--- config.mk ---
export PLATFORM = ihp-sg13g2
export DESIGN_NAME = dram_rowbuf
export DESIGN_NICKNAME = d
export VERILOG_FILES = /design/src/rtl/dram_rowbuf.sv
export SDC_FILE = /design/constraint.sdc
export NUM_CORES = 2
export LEC_CHECK = 0
export BUFFER_PORTS_ARGS = -buffer_cell sg13g2_buf_4
export CORE_AREA = 17 17 879 538
export CTS_CLUSTER_DIAMETER = 100
export CTS_CLUSTER_SIZE = 6
export DETAILED_ROUTE_END_ITERATION = 8
export DIE_AREA = 0 0 896 555
export PLACE_DENSITY = 0.57
export RECOVER_POWER = 50
export SETUP_SLACK_MARGIN = 0.15
export SLEW_MARGIN = 20
export SYNTH_ARGS = -nofsm -noshare
export SYNTH_HDL_FRONTEND = slang
export SYNTH_SLANG_ARGS = --single-unit
--- constraint.sdc ---
create_clock -name clk -period 5.11 [get_ports clk]
set_input_delay 0 -clock clk [delete_from_list [all_inputs] [get_ports clk]]
set_output_delay 0 -clock clk [all_outputs]
set_load 0.02 [all_outputs]
--- src/rtl/dram_rowbuf.sv ---
// Single-bank DRAM model: open-row policy with precharge/activate latencies,
// periodic refresh, byte-lane writes and a valid/ready request port.
module dram_rowbuf #(
  parameter int unsigned ADDR_WIDTH       = 8,
  parameter int unsigned DATA_WIDTH       = 32,
  parameter int unsigned ROWS             = 4,
  parameter int unsigned COLS             = 16,
  parameter int unsigned T_ACT            = 2,
  parameter int unsigned T_PRE            = 2,
  parameter int unsigned T_REF            = 4,
  parameter int unsigned REFRESH_INTERVAL = 64
) (
  input  logic                    clk,
  input  logic                    rst,
  input  logic                    req_valid,
  output logic                    req_ready,
  input  logic [ADDR_WIDTH-1:0]   addr,
  input  logic [DATA_WIDTH-1:0]   wdata,
  input  logic [DATA_WIDTH/8-1:0] byte_en,
  input  logic                    write_enable,
  output logic [DATA_WIDTH-1:0]   rdata,
  output logic                    rdata_valid,
  output logic                    row_open,
  output logic                    refreshing
);

  localparam int unsigned CW     = $clog2(COLS);
  localparam int unsigned RW     = $clog2(ROWS);
  localparam int unsigned IdxW   = CW + RW;
  localparam int unsigned Words  = ROWS * COLS;
  localparam int unsigned BeW    = DATA_WIDTH / 8;
  localparam int unsigned LatMax = (T_ACT > T_PRE) ? ((T_ACT > T_REF) ? T_ACT : T_REF)
                                                   : ((T_PRE > T_REF) ? T_PRE : T_REF);
  localparam int unsigned LatW   = $clog2(LatMax + 1);
  localparam int unsigned RefW   = $clog2(REFRESH_INTERVAL);

  typedef enum logic [2:0] {StIdle, StOpen, StPre, StAct, StRef} state_e;

  state_e                state_q, state_d;
  logic [LatW-1:0]       lat_q, lat_d;
  logic [RefW-1:0]       ref_cnt_q;
  logic [RW-1:0]         open_row_q, open_row_d;
  logic                  row_open_q, row_open_d;
  logic                  pend_q, pend_d;
  logic [IdxW-1:0]       pend_idx_q;
  logic [DATA_WIDTH-1:0] pend_wdata_q;
  logic [BeW-1:0]        pend_be_q;
  logic                  pend_we_q;
  logic [DATA_WIDTH-1:0] rdata_q;
  logic                  rdata_valid_q;
  logic [DATA_WIDTH-1:0] mem_q [Words];

  logic                  ref_pending, accept, latch, ref_enter;
  logic                  acc_en, acc_we;
  logic [IdxW-1:0]       acc_idx;
  logic [DATA_WIDTH-1:0] acc_wdata;
  logic [BeW-1:0]        acc_be;
  logic [IdxW-1:0]       req_idx;
  logic [RW-1:0]         req_row;

  if (ADDR_WIDTH > IdxW) begin : g_unused_addr
    logic unused_addr;
    assign unused_addr = ^addr[ADDR_WIDTH-1:IdxW];
  end

  assign req_idx     = addr[IdxW-1:0];
  assign req_row     = addr[IdxW-1:CW];
  assign ref_pending = (ref_cnt_q == RefW'(REFRESH_INTERVAL - 1));
  // Gated by rst so the port reads not-ready for the whole reset assertion.
  assign req_ready   = rst && ((state_q == StIdle) || (state_q == StOpen)) && !ref_pending;
  assign accept      = req_valid && req_ready;

  assign rdata       = rdata_q;
  assign rdata_valid = rdata_valid_q;
  assign row_open    = row_open_q;
  assign refreshing  = (state_q == StRef);

  always_comb begin
    state_d    = state_q;
    lat_d      = lat_q;
    open_row_d = open_row_q;
    row_open_d = row_open_q;
    pend_d     = pend_q;
    latch      = 1'b0;
    ref_enter  = 1'b0;
    acc_en     = 1'b0;
    acc_we     = write_enable;
    acc_idx    = req_idx;
    acc_wdata  = wdata;
    acc_be     = byte_en;
    unique case (state_q)
      StIdle: begin
        if (ref_pending) begin
          state_d   = StRef;
          lat_d     = LatW'(T_REF - 1);
          ref_enter = 1'b1;
        end else if (accept) begin
          latch   = 1'b1;
          pend_d  = 1'b1;
          state_d = StAct;
          lat_d   = LatW'(T_ACT - 1);
        end
      end
      StOpen: begin
        if (ref_pending) begin
          state_d = StPre;
          lat_d   = LatW'(T_PRE - 1);
        end else if (accept) begin
          if (req_row == open_row_q) begin
            acc_en = 1'b1;
          end else begin
            latch   = 1'b1;
            pend_d  = 1'b1;
            state_d = StPre;
            lat_d   = LatW'(T_PRE - 1);
          end
        end
      end
      StPre: begin
        if (lat_q == '0) begin
          // A latched request means a row miss; otherwise this is a refresh precharge.
          if (pend_q) begin
            state_d = StAct;
            lat_d   = LatW'(T_ACT - 1);
          end else begin
            state_d    = StRef;
            lat_d      = LatW'(T_REF - 1);
            ref_enter  = 1'b1;
            row_open_d = 1'b0;
          end
        end else begin
          lat_d = lat_q - 1'b1;
        end
      end
      StAct: begin
        if (lat_q == '0) begin
          acc_en     = 1'b1;
          acc_we     = pend_we_q;
          acc_idx    = pend_idx_q;
          acc_wdata  = pend_wdata_q;
          acc_be     = pend_be_q;
          open_row_d = pend_idx_q[IdxW-1:CW];
          row_open_d = 1'b1;
          pend_d     = 1'b0;
          state_d    = StOpen;
        end else begin
          lat_d = lat_q - 1'b1;
        end
      end
      StRef: begin
        if (lat_q == '0) begin
          state_d = StIdle;
        end else begin
          lat_d = lat_q - 1'b1;
        end
      end
      default: state_d = StIdle;
    endcase
  end

  always_ff @(posedge clk or negedge rst) begin
    if (!rst) begin
      state_q       <= StIdle;
      lat_q         <= '0;
      open_row_q    <= '0;
      row_open_q    <= 1'b0;
      pend_q        <= 1'b0;
      pend_idx_q    <= '0;
      pend_wdata_q  <= '0;
      pend_be_q     <= '0;
      pend_we_q     <= 1'b0;
      rdata_q       <= '0;
      rdata_valid_q <= 1'b0;
    end else begin
      state_q       <= state_d;
      lat_q         <= lat_d;
      open_row_q    <= open_row_d;
      row_open_q    <= row_open_d;
      pend_q        <= pend_d;
      rdata_valid_q <= acc_en && !acc_we;
      if (latch) begin
        pend_idx_q   <= req_idx;
        pend_wdata_q <= wdata;
        pend_be_q    <= byte_en;
        pend_we_q    <= write_enable;
      end
      if (acc_en && !acc_we) begin
        rdata_q <= mem_q[acc_idx];
      end
    end
  end

  // The interval counter saturates so the pending request stays up until serviced.
  always_ff @(posedge clk or negedge rst) begin
    if (!rst) begin
      ref_cnt_q <= '0;
    end else if (ref_enter) begin
      ref_cnt_q <= '0;
    end else if (state_q != StRef && !ref_pending) begin
      ref_cnt_q <= ref_cnt_q + 1'b1;
    end
  end

  always_ff @(posedge clk or negedge rst) begin
    if (!rst) begin
      for (int w = 0; w < Words; w++) begin
        mem_q[w] <= '0;
      end
    end else if (acc_en && acc_we) begin
      for (int b = 0; b < BeW; b++) begin
        if (acc_be[b]) begin
          mem_q[acc_idx][8*b +: 8] <= acc_wdata[8*b +: 8];
        end
      end
    end
  end

endmodule

# --- After elaboration in Yosys (flattened, before gate mapping) ---
# Index checks and enable logic that the tools add are counted.
op_classes:
  n_eq_ne: 20
  addsub: 2
  n_reduce_logical: 22
  n_bitwise: 1
  n_lt_le_gt_ge: 2
  muxes: 77
op_table:
  columns: ["cell", "count"]
  rows:
  - ["$mux W2048", 7]
  - ["$bwmux W2048", 4]
  - ["$demux W32 S6", 4]
  - ["$bmux W32 S6", 1]
  - ["$mux W32", 5]
  - ["$mux W3", 16]
  - ["$mux W24", 1]
  - ["$mux W6", 4]
  - ["$mux W1", 23]
  - ["$ne A2 B2 Y1 const B", 9]
  - ["$mux W16", 1]
  - ["$pmux W3 S5", 1]
  - ["$ne A3 B3 Y1 const B", 4]
  - ["$pmux W3 S4", 1]
  - ["$mux W4", 2]
  - ["$mux W8", 1]
  - ["$pmux W1 S2", 4]
  - ["$ge A7 B7 Y1 const B", 1]
  - ["$logic_and A1 B1 Y1", 7]
  - ["$lt A7 B1 Y1 const B", 1]
  - ["$not A6 Y7", 1]
  - ["$reduce_and A7 Y1", 1]
  - ["$add A6 B1 Y6 const B", 1]
  - ["$eq A3 B2 Y1 const B", 2]
  - ["19 further kinds", 22]
totals:
  elab_cells: 200
  reg_bits: 2140
  out_inout_bits: 36

# --- Longest topological paths before layout ---
logic_depth:
  word_depth: 19
  depth_mapped: 16
  depth_no_buf: 8

# --- Worst setup path before layout ---
# No wires, ideal clock.
synth_timing:
  kind: "register to register"
  start: "reg lat_q[0]"
  end: "reg rdata_q[8] (netlist: rdata[8])"
  period_less_slack_ns: 1.778
  n_path_buf: 7
  setup_slack_ns: 3.332
  setup_ns: 0.122
  arrival_ns: 1.656
  path_stages_with_launch: 16
  cell_sequence: "dfrbpq_1 > buf_8 > or3_1 > buf_8 > or2_1 > buf_8 > buf_16 > a21o_1 > buf_4 > buf_16 > buf_16 > a22oi_1 > nand4_1 > a22oi_1 > nand4_1 > mux2_1"
synth_between:
  elab_chain_len: 7
  word_cells_on_any_way: 13
  classes_between: "mux: 9; bitwise: 1; reduce/logical: 3"
synth_lines:
  columns: ["item", "line", "text"]
  rows:
  - ["start, declared", "40", "logic [LatW-1:0] lat_q, lat_d;"]
  - ["start signal, assigned", "176", "lat_q <= lat_d;"]
  - ["$logic_not A3 Y1 *", "136", "if (lat_q == '0) begin"]
  - ["$mux W6", "136", null]
  - ["$mux W6", "91", "unique case (state_q)"]
  - ["$not A6 Y7 (implied by the code)", "188", "rdata_q <= mem_q[acc_idx];"]
  - ["$bmux W32 S6", "188", null]
  - ["$mux W32 (implied by the code) (2 in a row)", "188", null]
  - ["end signal, assigned", "188", null]
  - ["end, declared", "49", "logic [DATA_WIDTH-1:0] rdata_q;"]
# Every way passes the cells marked *; elsewhere a longest branch is shown, timed or not. The select of a mux whose other input is x is not followed.
# A chain may end at the register's enable or synchronous reset.

# --- Worst setup path in the final report ---
layout_timing:
  start: "reg lat_q[0]"
  end: "reg mem_q[1349] in the netlist's numbering"
layout_between:
  elab_chain_len: 19
  word_cells_on_any_way: 32
  classes_between: "order compare: 2; mux: 26; bitwise: 1; reduce/logical: 3"
layout_lines:
  columns: ["item", "line", "text"]
  rows:
  - ["$logic_not A3 Y1 *", "136", null]
  - ["$mux W6", "136", null]
  - ["$mux W6", "91", null]
  - ["$not A6 Y7 (implied by the code)", "212", "mem_q[acc_idx][8*b +: 8] <= acc_wdata[8*b +: 8];"]
  - ["$ge A7 B7 Y1 (implied by the code) / $lt A7 B1 Y1 (equally long branches)", "212", null]
  - ["$logic_and A1 B1 Y1 (implied by the code)", "212", null]
  - ["$mux W8 (implied by the code)", "212", null]
  - ["$demux W32 S6", "212", null]
  - ["(+3 left out)", null, null]
  - ["$bwmux W2048", "212", null]
  - ["$mux W2048", "211", "if (acc_be[b]) begin"]
  - ["$mux W2048", "209", "end else if (acc_en && acc_we) begin"]
  - ["$bwmux W2048", "212", null]
  - ["$mux W2048", "211", null]
  - ["$mux W2048", "209", null]
  - ["$bwmux W2048", "212", null]
  - ["$mux W2048", "211", null]
  - ["end signal, assigned by index", "212", null]
  - ["end, declared", "51", "logic [DATA_WIDTH-1:0] mem_q [Words];"]
# Marked as above.

==> results.md <==
- Outcome: finished, violations left
- Violated checks: max-fanout violations
- H-tree Lvls: 6
- Final worst setup slack: 0.536 ns
- PostCTS Resize Cnt: 0
- Pwr dens: 235 nW/um2
- First-pass GRT wire length: 645000 um
- Via-per-instance ratio: 7.77
- Overall power: 46.6 mW
- 1st-pass router iterations: 5
- Arr. time, crit path: 4.89 ns
- Hold Path Class: in -> reg
- # fillers: about 24k
- Die Height: 555 um
- Final Hold Fails: 0
- Wirelength per Cell: 55.0 um
- Dominant cell type by area after synthesis: dfrbpq_1
- Worst r2r src: lat_q[0]
- Top FF cell, synth: dfrbpq_1
- Final WL: 460000 um
- Pins over their slew limit: 0
- Yosys Warn Count: 1
- First-iteration detailed-routing DRC count: slightly below 4k
- Post-synth top cells: 2190 x mux2_1, 2140 x dfrbpq_1, 995 x a22oi_1
- CP Class: reg -> reg
- Die Wd: between 800 and 900 um
- Full die area: 497000 um2
- Setup-failing EPs final: 0
- Clock Latency Late Sink: 0.45 ns
- Share of layout cells above drive strength 1: 7.76%
- Crit-path max FO: 8
- Share of the core filled with cells: 44.4%
- DRC viols: 0
- Fin crit share: between 80% and 90%
- Seq cells post-synth: 2140
- Gr ovfl total: 0
- Non-Filler Instances: about 8.4k
- Syn Nets: 7460
- Final nets: 8382
- Area share of the largest cell type after synthesis: 59.0%
- Slew Limit Headroom: between 50% and 60%
- Clk sinks: approximately 2.1k
- CTS tree: done
- Clk_skew: 0.0187 ns
- Max-fanout violation count: 1
- Area of the multi-input gates: 61400 um2
- Crit path from: lat_q[0]
- Syn-to-layout area delta: 11.6%
- Vias in the first global route: 70.5k
- Placer congestion estimate: 0.466
- Top Ports: 84
- Cts bufs inserted: 431
- Largest net degree at the start of global routing: 9
- Max cap viols: 0
- Critical path startpoint category: flop
- Actual slew at the worst max-slew pin: 1.22 ns
- Place WS: 0.719 ns
- Core region area: ~450000 um2
- Final HPWL DP: 337000 um
- FF+latch area: about 100000 um2
- Core Rows: 137
- Most numerous cell in the Yosys netlist: mux2_1
- Synth cell types: 35
- CTS Buffer Depth: 4
- VDD IR max: 5580 uV
- Register area share after synthesis: 59.0%
- Critical Path RT: 5.43 ns
- Hold_sp: wdata[18]
- Syn avg cell area: 24.0 um2
- Max Clock Freq: 219 MHz
- Pleak: 17000 nW
- Port Buffers: 81
- Total track usage: 11.5%
- Post-Synthesis Cells: 7412
- Tmin final: around 4.6 ns
- Placed cells: 7824
- # Taps: 0
- RSZ-0062 raised after global routing: false
- Vias: 65.0k
- Critical Path Sink Type: flop
- Fin Setup TNS: 0 ns
- Initial Utilization: 39.8%
- Initial antenna violation count: 2
- CTS clk-pin slew, worst paths: roughly 0.020 ns
- Clk root buf: buf_16
- Post-DRT Antenna Nets: 0
- Synth area leaders: dfrbpq_1 59%, mux2_1 22%, a22oi_1 6.1%
- Post-synth design cell area: 178000 um2
==> state kept, by name, indices dropped and copies added (netlist names), 2 cells and up <==
register	count
mem_q	2048
pend_wdata_q	32
rdata	32
pend_idx_q	6
ref_cnt_q	6
pend_be_q	4
lat_q	3
state_q	3
open_row_q	2
==> kinds of logic (layout without fill, tap and decap cells) <==
| logic type | after synthesis | in the layout | share of synthesized area [%] |
|---|---|---|---|
| muxes | 2190 | 2190 | 22.4 |
| DFF | 2140 | 2140 | 59.0 |
| AOI/OAI and AO/OA | 1229 | 1229 | 7.36 |
| and+or+nand+nor | 924 | 924 | 4.77 |
| buffers and inverters | 924 | 1873 | 6.45 |
| xor gates and xnor gates | 5 | 5 | 0.0409 |
| other | 0 | 6 | 0 |
==> final cells by class <==
type | count | share of cell area, %
repair buffers | 1352 | 5.51
inverters | 61 | 0.167
flip-flops and latches | 2140 | 52.9
clock inverters | 2 | 0.00824
clock buffers | 458 | 10.5
diodes | 6 | 0.0165
multi-input cells | 4348 | 31.0
==> critical path, stage by stage (launching register included) <==
cell,delay [ns]
dfrbpq_1,0.24
or3_1,0.24
buf_1,0.16
nor2_1,0.12
buf_1,0.16
and2_1,0.14
a21o_1,0.17
nor2_1,0.92
nand2_1,1.06
nor2_1,0.92
mux2_1,0.30
==> routing by layer <==
metal   vias up  routed length, um  GRT usage (%)
Metal4      123              13300          0.442
Metal5        -               3930          0.322
Metal1    30700                  -              -
Metal3     1486             244000           22.3
Metal2    32700             199000           22.6
==> cell usage in the layout (no fill, tap or decap), drive strengths merged <==
master	count
a21oi	102
mux2	2190
or2	5
dlygate4sd3	77
buf	1733
nor3	13
a22oi	995
and3	43
nand4	195
antennanp	6
or3	2
or4	2
nor4	5
o21ai	100
inv	63
dfrbpq	2140
nand3b	3
xnor2	5
nor2	283
a221oi	19
and4	20
nor2b	10
and2	22
nand2b	4
a21o	13
nand3	67
nand2	250
==> metrics by stage <==
step | area [um2] | hold slack [ns]
after floorplan | 178000 | 0.0970
after global placement | 176000 | 0.200
after detailed placement | 176000 | 0.199
after CTS | 199000 | 0.000145
after global routing | 198000 | 0.0256
final | 198000 | 0.154
==> what timing repair did <==
| action | 4_1_cts | 5_1_grt |
|---|---|---|
| hold buffers | 77 | 0 |
| setup buffers | 0 | 0 |
| hold endpoints to repair | 173 | 0 |
==> power by group <==
group          total [mW]  internal (mW)  switching [mW]
logic                3.52          0.972            2.55
clock network        18.9           13.0            5.93
registers            24.2           23.8           0.341
total                46.6           37.8            8.82
==> path summary, 6_finish.rpt <==
path	end	slack [ns]	cells past startpoint
worst max-delay path	mem_q[1349]	0.54	10
worst min-delay path	pend_wdata_q[18]	0.15	3
worst max register to register	mem_q[1349]	0.54	10
worst min register to register	pend_we_q	0.29	2
max in group asynchronous	mem_q[738]	1.94	12
min in group asynchronous	mem_q[1949]	0.60	2
No activity file was read; power rests on OpenSTA's default activity.
